`config.mk`:
```
export PLATFORM = ihp-sg13g2
export DESIGN_NAME = writeback_stage
export DESIGN_NICKNAME = d
export VERILOG_FILES = /design/src/rtl/writeback_stage.sv
export SDC_FILE = /design/constraint.sdc
export NUM_CORES = 1
export LEC_CHECK = 0
export BUFFER_PORTS_ARGS = -buffer_cell sg13g2_buf_2
export CORE_AREA = 35 35 321 324
export CTS_BUF_LIST = sg13g2_buf_8
export CTS_CLUSTER_SIZE = 4
export DETAILED_ROUTE_END_ITERATION = 16
export DIE_AREA = 0 0 356 359
export GPL_ROUTABILITY_DRIVEN = 0
export GPL_TIMING_DRIVEN = 0
export PLACE_DENSITY = 0.6
export SLEW_MARGIN = 10
export SYNTH_ARGS = -nofsm -noshare
export SYNTH_HDL_FRONTEND = slang
export SYNTH_SLANG_ARGS = --single-unit
export TNS_END_PERCENT = 1
```
`constraint.sdc`:
```
create_clock -name clk -period 1.6 [get_ports clk]
set_input_delay 0.24 -clock clk [delete_from_list [all_inputs] [get_ports clk]]
set_output_delay 0.24 -clock clk [all_outputs]
set_load 0.02 [all_outputs]
```
`src/rtl/writeback_stage.sv`:
```
// writeback_stage
//   Final pipeline stage. Holds the MEM/WB pipeline register, selects the
//   write-back value with result_src and drives the integer and FP
//   register-file write ports. Instructions that read the input port wait
//   here (holding the whole pipeline through wb_busy) until in_valid is seen.
//   Retired instructions are counted in instret.
//
// Ports
//   clk, rstn               clock, asynchronous active-low reset
//   stall, flush            hazard unit controls for the MEM/WB register
//   *_m                     instruction fields from the memory stage
//   in_data/in_valid        input-port data and its availability
//   in_ready                input-port data consumed this cycle
//   reg_write_w             integer register-file write strobe (x0 suppressed)
//   fpu_reg_write_w         FP register-file write strobe
//   rd_w, result_w          write index and data (also the forwarding source)
//   wb_busy                 stall request to all upstream stages
//   instret                 retired-instruction count (wraps)
module writeback_stage #(
  parameter int         CNT_W  = 64,
  parameter logic [2:0] IN_SRC = 3'd5
) (
  input  logic             clk,
  input  logic             rstn,
  input  logic             stall,
  input  logic             flush,
  input  logic             valid_m,
  input  logic             reg_write_m,
  input  logic             fpu_reg_write_m,
  input  logic [2:0]       result_src_m,
  input  logic [4:0]       rd_m,
  input  logic [31:0]      alu_result_m,
  input  logic [31:0]      read_data_m,
  input  logic [31:0]      pc_plus4_m,
  input  logic [31:0]      imm_ext_m,
  input  logic [31:0]      fpu_result_m,
  input  logic [31:0]      rd1_m,
  input  logic [31:0]      fpu_rd1_m,
  input  logic [31:0]      in_data,
  input  logic             in_valid,
  output logic             in_ready,
  output logic             reg_write_w,
  output logic             fpu_reg_write_w,
  output logic [4:0]       rd_w,
  output logic [31:0]      result_w,
  output logic             wb_busy,
  output logic [CNT_W-1:0] instret
);

  // MEM/WB register
  logic             valid_reg;
  logic             done_reg;
  logic             reg_write_reg;
  logic             fpu_reg_write_reg;
  logic [2:0]       result_src_reg;
  logic [4:0]       rd_reg;
  logic [31:0]      alu_result_reg;
  logic [31:0]      read_data_reg;
  logic [31:0]      pc_plus4_reg;
  logic [31:0]      imm_ext_reg;
  logic [31:0]      fpu_result_reg;
  logic [31:0]      rd1_reg;
  logic [31:0]      fpu_rd1_reg;
  logic [CNT_W-1:0] instret_reg;

  logic live;
  logic is_in;
  logic wait_in;
  logic retire;

  // done marks an entry that already wrote while being held by stall, so a
  // frozen entry neither writes nor counts a second time.
  assign live    = valid_reg & ~done_reg;
  assign is_in   = (result_src_reg == IN_SRC);
  assign wait_in = live & is_in & ~in_valid;
  assign retire  = live & ~wait_in;

  assign wb_busy         = wait_in;
  assign in_ready        = live & is_in & in_valid;
  assign reg_write_w     = retire & reg_write_reg & (rd_reg != 5'd0);
  assign fpu_reg_write_w = retire & fpu_reg_write_reg;
  assign rd_w            = rd_reg;
  assign instret         = instret_reg;

  // Result select as a one-hot AND-OR over the eight candidate sources.
  // Source 5 is the live input port, not a registered value.
  logic [31:0] mux_in     [8];
  logic [31:0] mux_masked [8];

  assign mux_in[0] = alu_result_reg;
  assign mux_in[1] = read_data_reg;
  assign mux_in[2] = pc_plus4_reg;
  assign mux_in[3] = imm_ext_reg;
  assign mux_in[4] = fpu_result_reg;
  assign mux_in[5] = in_data;
  assign mux_in[6] = rd1_reg;
  assign mux_in[7] = fpu_rd1_reg;

  genvar gi;
  generate
    for (gi = 0; gi < 8; gi++) begin : g_sel
      assign mux_masked[gi] = (result_src_reg == 3'(gi)) ? mux_in[gi] : 32'd0;
    end
  endgenerate

  always_comb begin
    result_w = 32'd0;
    for (int i = 0; i < 8; i++) begin
      result_w = result_w | mux_masked[i];
    end
  end

  always_ff @(posedge clk or negedge rstn) begin
    if (!rstn) begin
      valid_reg         <= 1'b0;
      done_reg          <= 1'b0;
      reg_write_reg     <= 1'b0;
      fpu_reg_write_reg <= 1'b0;
      result_src_reg    <= 3'd0;
      rd_reg            <= 5'd0;
      alu_result_reg    <= 32'd0;
      read_data_reg     <= 32'd0;
      pc_plus4_reg      <= 32'd0;
      imm_ext_reg       <= 32'd0;
      fpu_result_reg    <= 32'd0;
      rd1_reg           <= 32'd0;
      fpu_rd1_reg       <= 32'd0;
      instret_reg       <= '0;
    end else begin
      if (retire) begin
        instret_reg <= instret_reg + CNT_W'(1);
      end
      // While waiting on the input port nothing may displace the entry,
      // not even a flush: the waiting instruction always completes.
      if (wait_in) begin
        valid_reg <= valid_reg;
      end else if (flush) begin
        valid_reg <= 1'b0;
        done_reg  <= 1'b0;
      end else if (stall) begin
        done_reg <= done_reg | retire;
      end else begin
        valid_reg         <= valid_m;
        done_reg          <= 1'b0;
        reg_write_reg     <= reg_write_m;
        fpu_reg_write_reg <= fpu_reg_write_m;
        result_src_reg    <= result_src_m;
        rd_reg            <= rd_m;
        alu_result_reg    <= alu_result_m;
        read_data_reg     <= read_data_m;
        pc_plus4_reg      <= pc_plus4_m;
        imm_ext_reg       <= imm_ext_m;
        fpu_result_reg    <= fpu_result_m;
        rd1_reg           <= rd1_m;
        fpu_rd1_reg       <= fpu_rd1_m;
      end
    end
  end

endmodule
```
# [Word level (Yosys, flattened, before mapping)]
# Index checks and enable logic that the tools add are counted.
[classes] add_sub_neg=1 eq_ne=8 muxes=12 n_bitwise=21 reduce_logical=4
[ops] cell="$mux 32" n=8
[ops] cell="$or 32x32->32" n=7
[ops] cell="$add 64x1->64 const B" n=1
[ops] cell="$eq 3x3->1 const B" n=4
[ops] cell="$and 1x1->1" n=8
[ops] cell="$eq 3x2->1 const B" n=2
[ops] cell="$not 1->1" n=5
[ops] cell="$reduce_bool 5->1" n=1
[ops] cell="$mux 1" n=4
[ops] cell="$eq 3x1->1 const B" n=1
[ops] cell="$logic_not 3->1" n=1
[ops] cell="$reduce_and 3->1" n=1
[ops] cell="$ne 2x1->1 const B" n=1
[ops] cell="$reduce_and 2->1" n=1
[ops] cell="$or 1x1->1" n=1
[word_totals] regBits=300 output_inout_bits=105 elab_cells=60

# [Depth between registers and ports, before layout]
# Gate-level depths: netlist of run 1.
[logic_depth] word_depth=9 ltp_mapped=9

# [Worst setup path after synthesis of run 1]
# Ideal clock, no wire load.
[synth_timing] kind="reg-to-reg" from="register instret_reg[3] (netlist: instret[3])" to="register instret_reg[51] (netlist: instret[51])" setup_ns=0.125 arrival_ns=1.282 required_ns=1.475 path_slack_ns=0.193 path_stages_with_launch=9 cell_sequence="dfrbpq_1 -> buf_8 -> nand4_1 -> nor4_2 -> nand4_1 -> buf_4 -> buf_16 -> nor4_2 -> xor2_1"
[synth_between] elab_chain_cells=1
[synth_lines] element="start: declaration" line_no="64" rtl="logic [CNT_W-1:0] instret_reg;"
[synth_lines] element="start signal: assignment" line_no="131" rtl="instret_reg <= instret_reg + CNT_W'(1);"
[synth_lines] element="$add 64x1->64" line_no="131"
# No other way between the ends.
# A chain may end at the register's enable or synchronous reset.

# [Worst setup path after layout of run 1]
[layout_timing] from="register result_src_reg[2]" to="output result_w[25]"
[layout_between] elab_chain_cells=9 word_cells_on_any_way=23 cone_classes="eq/ne (7); mux (8); bitwise (7); reduce/logical (1)"
[layout_lines] element="start: declaration" line_no="55" rtl="logic [2:0] result_src_reg;"
[layout_lines] element="start signal: assignment" line_no="147" rtl="result_src_reg <= result_src_m;"
[layout_lines] element="$eq 3x1->1 or $logic_not 3->1 (tied branches)" line_no="102" rtl="assign mux_masked[gi] = (result_src_reg == 3'(gi)) ? mux_in[gi] : 32'd0;"
[layout_lines] element="$mux 32" line_no="102"
[layout_lines] element="$or 32x32->32 (6 in a row)" line_no="109" rtl="result_w = result_w | mux_masked[i];"
[layout_lines] element="$or 32x32->32 (*)" line_no="109"
[layout_lines] element="end: declaration" line_no="45" rtl="output logic [31:0] result_w,"
# Mark *: on every way between the ends. The rest lies on a longest branch, timed or not.

==> results.ini, run 1 <==
[logic_synthesis]
ys_seq_area_frac = 0.605
ys_warn_count = 1
syn_inst = 1003
syn_area_um2 = 24300
synth-seq-cells = 300
avgSynthCellArea_um2 = 24.2
synth_cell_types = 31
syn-num-nets = 1275
synth_top_flop_cell = dfrbpq_1

[global_routing]
grtUsageTotal = 0.0871
grt_pass1_wl_um = 115000
antenna_found_initial = 0
grt_pass1_vias = 12000
grt_overflow_total = 0
grt_start_max_net_pins = 17

[timing]
fanout_violations = 1
period_minus_slack_ns = 1.77
tightest_slew_ns = 0.340
rsz0062_at_grt = yes
drv_slew = 0
fmaxAchievable_ghz = 0.564
hold_viol_final = 0
timing.final.ws_setup_ns = -0.174
period_share = 1.11
setup_viol = 35
skew_ns = 0.0154
slew_headroom = 0.864
setup_tns_ns = -2.69

[pwr]
powerDensity_nw_per_um2 = 646
combPwrFrac = 0.137
power_frac_seq = 0.540
clkPwrFrac = 0.323
p_int_mw = 17.1
vdd_drop_max_v = 0.00897
p_leak_nw = 3290
netSwitchingFraction = 0.200
p_sw_mw = 4.26

[route]
dr.pass1.iters = 5
viasPerCell = 6.55
drt-total-wl_um = 87700
drc = 0
num_vias = 10600
antenna_left = 0
wl_per_cell_um = 54.1
drt-initial-drc-count = 480

[floorplanning]
die_height_um = 359
taps = 0
ioPinCount = 377
fp.coreArea_um2 = 81000
dieWidth_um = 356
initial_core_util = 0.300
die-area_um2 = 128000
num_rows = 75

[layout]
final_area_um2 = 33000
diodes = 0
post-route-util = 0.407
multi_input_area_um2 = 8630
area_growth_pct = 35.7
nFillCells = 4749
fin_cells = 1621
final_nets = 1890
largest_register_ffs = 64
drive_gt1_frac = 0.415
seqCellArea_um2 = 14700

[placement]
dp_slack_ns = -0.631
dp.cells = 1493
post_dp_cell_area_um2 = 28600
port_buffers = 376
hpwl_um = 71000

[worst_setup_path]
critPathLaunchType = flop
r2r_setup_slack_ns = -0.01
reg2reg_depth = 11
crit_type = flop to primary output
reg2reg_from = instret[3]
path_buf_inv = 4
worstReg2RegEnd = instret[36]
critical_path.top_delay_family = simple AND/OR/NAND/NOR gates
cp_common_cell = buf_8
cp.depth = 8
slowest_stage = nand4_1
crit_fanout = 8
cpPeakStageDelay_ns = 0.25
worst-endpoint-required_ns = 1.36
path_cells = buf_8, nor2b_2, and2_2, buf_8, buf_16, a22oi_1, nand4_1, buf_2
crit_path_end_kind = primary output
worstPathArrival_ns = 1.53

[hold_path]
holdCritPathClass = input pin to flop
min_path_cells = 2
min_to = done_reg
hp-start = flush

[run_status]
violations = max-fanout violations, negative setup slack
status = complete, but fails checks

[job]
cap_viol_max_count = 0

[cts]
htreeDepth = 4
cts.sinks = 300
cts_buffers = 92
cts_hold_buffers = 0
clk_latency_ns = 0.35
cts.clk_slew.worst_paths_ns = 0.02
cts_buffer_depth = 3
tritoncts = built
cts_root_buffer = buf_8

==> power by group through the flow <==
stage | registers [mW] | clock network, mW | logic (mW)
final | 11.5 | 6.89 | 2.92
after floorplan | 11.5 | 0 | 1.21
after CTS | 11.5 | 6.86 | 2.81
after detailed placement | 11.5 | 0 | 2.48
after global routing | 11.6 | 7.21 | 3.08
after global placement | 11.7 | 0 | 2.36
==> how the worst max path moves through the flow <==
stage / start / endpoint
6_report: result_src_reg[2] / result_w[25]
5_1_grt: result_src_reg[2] / result_w[31]
4_1_cts: result_src_reg[2] / result_w[25]
3_5_place_dp: result_src_reg[2] / fpu_result_reg[27]
3_3_place_gp: rstn / imm_ext_reg[13]
2_1_floorplan: instret[3] / instret[51]
==> metrics by stage <==
step,hold WS (ns),total power [mW]
after floorplan,0.298,12.7
after global placement,0.266,14.0
after detailed placement,0.270,14.0
after CTS,0.00985,21.2
after global routing,0.00230,21.9
final,0.0434,21.3
==> kinds of logic (layout without fill, tap and decap cells) <==
| group | Yosys count | in the layout | share of synthesized area |
|---|---|---|---|
| compound gates | 133 | 133 | 0.0590 |
| xor+xnor | 64 | 64 | 0.0382 |
| buf+inv | 104 | 722 | 0.0449 |
| flops | 300 | 300 | 0.605 |
| mux | 232 | 232 | 0.173 |
| simple gates | 170 | 170 | 0.0802 |
==> worst register-to-register path: cells and delay by family (launching register included) <==
family,cells,stage delay (ns)
buffers and inverters,6,0.62
and+or+nand+nor,4,0.55
DFF,1,0.20
xor gates and xnor gates,1,0.13
==> synthesized netlist by cell type (2+ instances only) <==
cell      number  area, um2
dfrbpq_1     300      14700
mux2_1       232       4210
a22oi_1      128       1390
nand4_1       49        533
buf_1         42        305
xor2_1        36        523
buf_4         29        421
xnor2_1       28        406
inv_1         22        120
nand2_1       21        152
nor3_1        21        191
nor4_2        19        414
nand3_1       12        109
and2_1         8       72.6
and3_1         8        102
nor3_2         7        114
buf_8          5        118
nor2_1         5       36.3
nor4_1         5       54.4
and4_1         4       58.1
buf_2          4       36.3
o21ai_1        4       36.3
or2_1          3       27.2
buf_16         2       90.7
nand2b_1       2       18.1
nor2b_1        2       18.1
==> cells in the final DEF, fill, tap and decap left out, types with 2 or more instances in the layout <==
master,n
a22oi_1,128
and2_1,6
and2_2,2
and3_1,6
and3_2,2
and4_1,4
buf_1,86
buf_16,22
buf_2,387
buf_4,51
buf_8,154
dfrbpq_1,290
dfrbpq_2,10
inv_1,20
mux2_1,232
nand2_1,21
nand2b_1,2
nand3_1,12
nand4_1,49
nor2_1,5
nor2b_2,2
nor3_1,8
nor3_2,20
nor4_1,5
nor4_2,19
o21ai_1,4
or2_1,3
xnor2_1,28
xor2_1,36
==> routing by layer <==
| metal | wire [um] | global-route usage | vias up | share of wire |
|---|---|---|---|---|
| Metal1 | - | - | 5220 | - |
| Metal2 | 30100 | 0.137 | 5230 | 0.34 |
| Metal3 | 56400 | 0.202 | 162 | 0.64 |
| Metal4 | 984 | 0.000791 | 7 | 0.011 |
| Metal5 | 238 | 0.000611 | - | 0.0027 |
==> repair_timing <==
action | in CTS | in global routing
resized for setup | 234 | 66
setup endpoints to repair | 305 | 241
setup buffers | 31 | 5
pin swaps | 66 | 38
==> layout make-up <==
cell class / count / area share
multi-input cells: 599 / 0.262
repair buffers: 526 / 0.178
inverters: 22 / 0.00418
clock buffers: 97 / 0.0694
plain buffers: 77 / 0.0406
flip-flops and latches: 300 / 0.446
Note: power is estimated with default switching activity, not from simulation.
==> run 2, diff against run 1 <==
Settings changed: BUFFER_PORTS_ARGS -buffer_cell sg13g2_buf_2 to -buffer_cell sg13g2_buf_4, GPL_TIMING_DRIVEN 0 to unset, SETUP_SLACK_MARGIN set to 0.2.
==> run 2 against run 1 <==
The run still ends with max-fanout violations, negative setup slack unresolved; sequential share of layout area fell by 1.3 points; global-route usage fell by 1.1 points; clock skew fell by 0.0025 ns; register-to-register slack improved by 0.12 ns; critical endpoint is now result_w[13]; highest routed layer is now Metal4.
==> results.ini, run 2 (synthesized netlist as in run 1, its figures left out) <==
[worst_setup_path]
reg2reg_from = instret[3]  ; unchanged
critPathLaunchType = flop  ; unchanged
crit_type = flop to primary output  ; unchanged
cpPeakStageDelay_ns = 0.21  ; was 0.25 ns
crit_fanout = 8  ; unchanged
crit_path_end_kind = primary output  ; unchanged
reg2reg_depth = 8  ; was 11
worst-endpoint-required_ns = 1.36  ; about the same
r2r_setup_slack_ns = 0.11  ; was -0.01 ns
path_cells = buf_1, nor3_2, buf_4, buf_1, a22oi_1, nand4_1, buf_4  ; was buf_8, nor2b_2, and2_2, buf_8, buf_16, a22oi_1, nand4_1, buf_2
critical_path.top_delay_family = buffers and inverters  ; was simple AND/OR/NAND/NOR gates
worstReg2RegEnd = instret[25]  ; was instret[36]
worstPathArrival_ns = 1.44  ; was 1.53 ns
path_buf_inv = 4  ; unchanged
slowest_stage = buf_4  ; was nand4_1

[timing]
setup_tns_ns = -0.914  ; was -2.69 ns
timing.final.ws_setup_ns = -0.0755  ; was -0.174 ns
rsz0062_at_grt = yes  ; unchanged
hold_viol_final = 0  ; unchanged
setup_viol = 24  ; was 35
period_share = 1.05  ; was 1.11
skew_ns = 0.0129  ; was 0.0154 ns
drv_slew = 0  ; unchanged
slew_headroom = 0.882  ; was 0.864
fanout_violations = 1  ; unchanged
fmaxAchievable_ghz = 0.597  ; was 0.564 GHz
hold_slack_ns = 0.0556  ; was 0.0434 ns
tightest_slew_ns = 0.297  ; was 0.340 ns
period_minus_slack_ns = 1.68  ; was 1.77 ns

[placement]
port_buffers = 376  ; unchanged
hpwl_um = 61800  ; was 71,000 um
dp_slack_ns = -0.0538  ; was -0.631 ns
dp.cells = 1486  ; was 1,493
post_dp_cell_area_um2 = 30600  ; was 28,600 um2

[floorplanning]
initial_core_util = 0.300  ; unchanged
die-area_um2 = 128000  ; unchanged
fp.coreArea_um2 = 81000  ; unchanged
die_height_um = 359  ; unchanged
num_rows = 75  ; unchanged
dieWidth_um = 356  ; unchanged
ioPinCount = 377  ; unchanged
taps = 0  ; unchanged

[pwr]
vdd_drop_max_v = 0.0108  ; was 0.00897 V
p_leak_nw = 3250  ; was 3290 nW
powerDensity_nw_per_um2 = 623  ; was 646 nW/um2

[run_status]
status = complete, but fails checks  ; unchanged
violations = max-fanout violations, negative setup slack  ; unchanged

[layout]
largest_register_ffs = 64  ; unchanged
final_common_cell = buf_4  ; was buf_2
diodes = 0  ; unchanged
final_area_um2 = 34000  ; was 33,000 um2
layout_common_cells = buf_4, dfrbpq_1, mux2_1  ; was buf_2, dfrbpq_1, mux2_1
nFillCells = 4674  ; was 4,749
area_growth_pct = 39.9  ; was 35.7%
final_nets = 1869  ; was 1,890
multi_input_area_um2 = 8670  ; was 8630 um2
fin_cells = 1604  ; was 1,621
drive_gt1_frac = 0.401  ; was 0.415
seqCellArea_um2 = 14700  ; about the same

[global_routing]
grt_pass1_vias = 11800  ; was 12,000
grt_start_max_net_pins = 17  ; unchanged
grtUsageTotal = 0.0759  ; was 0.0871
antenna_found_initial = 0  ; unchanged
grt_pass1_wl_um = 104000  ; was 115,000 um
grt_overflow_total = 0  ; unchanged

[cts]
cts.clk_slew.worst_paths_ns = 0.03  ; was 0.02 ns
tritoncts = built  ; unchanged
htreeDepth = 4  ; unchanged
clk_latency_ns = 0.35  ; about the same
cts_root_buffer = buf_8  ; unchanged
cts.sinks = 300  ; unchanged
cts_buffer_depth = 3  ; unchanged
cts_buffers = 92  ; unchanged

[route]
dr.pass1.iters = 4  ; was 5
drc = 0  ; unchanged
drt-total-wl_um = 75300  ; was 87,700 um
antenna_left = 0  ; unchanged
viasPerCell = 6.27  ; was 6.55
wl_per_cell_um = 47.0  ; was 54.1 um
num_vias = 10100  ; was 10,600
drt-initial-drc-count = 421  ; was 480

[hold_path]
min_path_cells = 3  ; was 2
hp-start = result_src_m[1]  ; was flush
holdCritPathClass = input pin to flop  ; unchanged
min_to = result_src_reg[1]  ; was done_reg

[job]
cap_viol_max_count = 0  ; unchanged

[run 2: cell types whose count changed in the layout (fill, tap and decap cells not counted), sizes merged]
cell | before | now
buf | 700 | 678
inv | 22 | 26
dlygate4sd3 | 0 | 1
[run 2: area by class of cell]
class / instances / area share
Multi-Input combinational cell: 599 / 0.255
Clock buffer: 97 / 0.0673
Inverter: 22 / 0.00373
Clock inverter: 4 / 0.000640
Sequential cell: 300 / 0.433
Timing Repair Buffer: 582 / 0.241
[run 2: worst max path at each step]
stage | start | to | slack [ns] | depth (start not counted)
floorplan | instret[25] | instret[50] | 0.20 | 8
global placement | result_src_reg[2] | result_w[11] | 0.06 | 7
detailed placement | result_src_reg[1] | pc_plus4_reg[10] | -0.05 | 8
CTS | result_src_reg[2] | result_w[29] | -0.12 | 6
global route | result_src_reg[2] | result_w[29] | -0.23 | 6
finish | result_src_reg[2] | result_w[13] | -0.08 | 7
[run 2: power by group]
| part | switching (mW) | internal (mW) | total (mW) |
|---|---|---|---|
| sequential | 0.383 | 11.1 | 11.5 |
| clock | 2.45 | 4.43 | 6.89 |
| combinational | 1.22 | 1.56 | 2.79 |
| total | 4.06 | 17.1 | 21.2 |
[run 2: tightest hold or removal path: cells and delay by family]
kind | cells | cell delay [ns]
AO/OA/AOI/OAI | 1 | 0.04
buffers and inverters | 1 | 0.06
AND/OR/NAND/NOR | 1 | 0.03
[run 2: layer usage]
layer | routed length, um | global-route usage
Metal2 | 25900 | 0.118
Metal3 | 49200 | 0.178
Metal4 | 169 | 0
Metal5 | 0 | 0
[run 2: metrics by stage]
stage                     utilization  power [mW]
after detailed placement        0.378        14.2
after CTS                       0.418        21.2
final                           0.420        21.2
after global placement          0.378        14.2
after global routing            0.420        21.8
after floorplan                     -        12.7
[run 2: what timing repair did]
action,in CTS,in global routing
gates cloned,0,0
hold endpoints to repair,0,1
setup buffers,9,7
pin swaps,87,21
hold buffers,0,1
gates resized for setup,137,13
setup endpoints to repair,269,278
==> run 3, diff against run 2 <==
==> constraint.sdc (replaced) <==
create_clock -name clk -period 1.6 [get_ports clk]
set_input_delay 0.32 -clock clk [delete_from_list [all_inputs] [get_ports clk]]
set_output_delay 0.32 -clock clk [all_outputs]
set_load 0.02 [all_outputs]
==> run 3 against run 2 <==
The run still ends with max-fanout violations, negative setup slack unresolved; via count decreased by 0.75%; core utilization increased by 0.42 points; power increased by 0.12%; design area is 1.0% higher; clock skew is 0.0056 ns higher; combinational power increased by 2%; cell count fell by 0.44%; sequential power barely moved; critical endpoint is now result_w[4]; largest power group unchanged.
==> results.ini, run 3 (synthesized netlist as in run 1, its figures left out) <==
[global_routing]
grt_pass1_vias = 11600  ; was 11,800
grt_pass1_wl_um = 103000  ; was 104,000 um
grt_overflow_total = 0  ; unchanged
antenna_found_initial = 0  ; unchanged
grtUsageTotal = 0.0758  ; was 0.0759
grt_start_max_net_pins = 17  ; unchanged

[worst_setup_path]
critPathLaunchType = flop  ; unchanged
worstReg2RegEnd = instret[40]  ; was instret[25]
crit_type = flop to primary output  ; unchanged
r2r_setup_slack_ns = 0.12  ; was 0.11 ns
crit_fanout = 8  ; unchanged
crit_path_end_kind = primary output  ; unchanged
cp_common_cell = buf_4
reg2reg_depth = 7  ; was 8
cpPeakStageDelay_ns = 0.22  ; was 0.21 ns
path_cells = nor2b_2, and2_2, buf_4, a22oi_1, nand4_1, buf_4  ; was buf_1, nor3_2, buf_4, buf_1, a22oi_1, nand4_1, buf_4
worstPathArrival_ns = 1.42  ; was 1.44 ns
slowest_stage = dfrbpq_2  ; was buf_4
worst-endpoint-required_ns = 1.28  ; was 1.36 ns
reg2reg_from = instret[3]  ; unchanged

[cts]
cts.clk_slew.worst_paths_ns = 0.03  ; about the same
cts.sinks = 300  ; unchanged
cts_hold_buffers = 0  ; unchanged
tritoncts = built  ; unchanged
cts_buffers = 92  ; unchanged
clk_latency_ns = 0.35  ; about the same
cts_root_buffer = buf_8  ; unchanged
htreeDepth = 4  ; unchanged
cts_buffer_depth = 3  ; unchanged

[hold_path]
holdCritPathClass = input pin to flop  ; unchanged
min_to = done_reg  ; was result_src_reg[1]
hp-start = flush  ; was result_src_m[1]
min_path_cells = 2  ; was 3

[timing]
setup_viol = 34  ; was 24
fmaxAchievable_ghz = 0.575  ; was 0.597 GHz
hold_viol_final = 0  ; unchanged
timing.final.ws_setup_ns = -0.140  ; was -0.0755 ns
tightest_slew_ns = 0.271  ; was 0.297 ns
slew_headroom = 0.892  ; was 0.882
skew_ns = 0.0185  ; was 0.0129 ns
period_minus_slack_ns = 1.74  ; was 1.68 ns
rsz0062_at_grt = yes  ; unchanged
period_share = 1.09  ; was 1.05
fanout_violations = 1  ; unchanged
drv_slew = 0  ; unchanged

[layout]
largest_register_ffs = 64  ; unchanged
post-route-util = 0.424  ; was 0.420
diodes = 0  ; unchanged
area_growth_pct = 41.3  ; was 39.9%
final_nets = 1862  ; was 1,869
fin_cells = 1597  ; was 1,604
drive_gt1_frac = 0.416  ; was 0.401
layout_common_cells = buf_4, dfrbpq_1, mux2_1  ; unchanged
nFillCells = 4693  ; was 4,674
final_common_cell = buf_4  ; unchanged

[route]
metal3_length_um = 48400  ; was 49,200 um
dr.pass1.iters = 7  ; was 4
drt-initial-drc-count = 336  ; was 421
wl_metal2_um = 27200  ; was 25,900 um
num_vias = 9975  ; was 10,100
antenna_left = 0  ; unchanged
viasPerCell = 6.25  ; was 6.27
wl_per_cell_um = 47.6  ; was 47.0 um
drt-total-wl_um = 76000  ; was 75,300 um
routed-wl-metal4_um = 311  ; was 169 um
drc = 0  ; unchanged

[placement]
dp_slack_ns = -0.0888  ; was -0.0538 ns
dp.cells = 1484  ; was 1,486
hpwl_um = 62300  ; was 61,800 um
port_buffers = 376  ; unchanged

[floorplanning]
ioPinCount = 377  ; unchanged
dieWidth_um = 356  ; unchanged
initial_core_util = 0.300  ; unchanged
num_rows = 75  ; unchanged
die-area_um2 = 128000  ; unchanged
die_height_um = 359  ; unchanged
taps = 0  ; unchanged
fp.coreArea_um2 = 81000  ; unchanged

[pwr]
p_leak_nw = 3240  ; was 3250 nW
powerDensity_nw_per_um2 = 618  ; was 623 nW/um2
vdd_drop_max_v = 0.0151  ; was 0.0108 V

[job]
cap_viol_max_count = 0  ; unchanged

[run_status]
violations = max-fanout violations, negative setup slack  ; unchanged
status = complete, but fails checks  ; unchanged

[run 3: worst max-delay path by stage]
stage	end	from	slack [ns]
after global placement	result_w[19]	result_src_reg[0]	-0.06
after CTS	result_w[8]	result_src_reg[2]	-0.17
final	result_w[4]	result_src_reg[2]	-0.14
after global routing	result_w[26]	result_src_reg[2]	-0.25
after detailed placement	result_w[25]	result_src_reg[0]	-0.09
after floorplan	instret[50]	instret[25]	0.20
[run 3: per-stage QoR]
stage | hold slack, ns | setup TNS, ns | instance area [um2] | total power, mW
floorplan | 0.298 | 0 | 24300 | 12.7
global placement | 0.270 | -0.304 | 30600 | 14.2
detailed placement | 0.285 | -0.471 | 30600 | 14.2
CTS | 0.101 | -4.42 | 33600 | 21.1
global route | 0.0861 | -6.37 | 34400 | 21.8
finish | 0.133 | -2.18 | 34400 | 21.2
[run 3: final cells by class]
type,instances,area (um2),share of cell area
Clock inverter,4,21.8,0.000634
Timing Repair Buffer,575,8510,0.248
Clock buffer,97,2290,0.0666
Inverter,22,127,0.00370
Sequential cell,300,14700,0.428
Multi-Input combinational cell,599,8690,0.253
[run 3: worst max-delay path, delay by kind of cell (launching register included)]
| kind | cells | cell delay [ns] |
|---|---|---|
| AOI/OAI and AO/OA | 1 | 0.18 |
| and+or+nand+nor | 3 | 0.41 |
| buffers and inverters | 2 | 0.25 |
| DFF | 1 | 0.22 |
[run 3: power breakdown]
| part | internal, mW | switching, mW |
|---|---|---|
| Clock | 4.43 | 2.41 |
| Combinational | 1.61 | 1.23 |
| Sequential | 11.1 | 0.401 |
[run 3: per-layer routing]
metal | track usage | part of all wire
Metal4 | 0 | 0.0041
Metal3 | 0.174 | 0.64
Metal5 | 0 | 0
Metal2 | 0.123 | 0.36
[run 3: what timing repair did]
action	CTS	global route
gates resized for setup	113	87
cloned	0	0
endpoints found under the setup margin	249	255
pin swaps	72	80
setup buffers	7	5
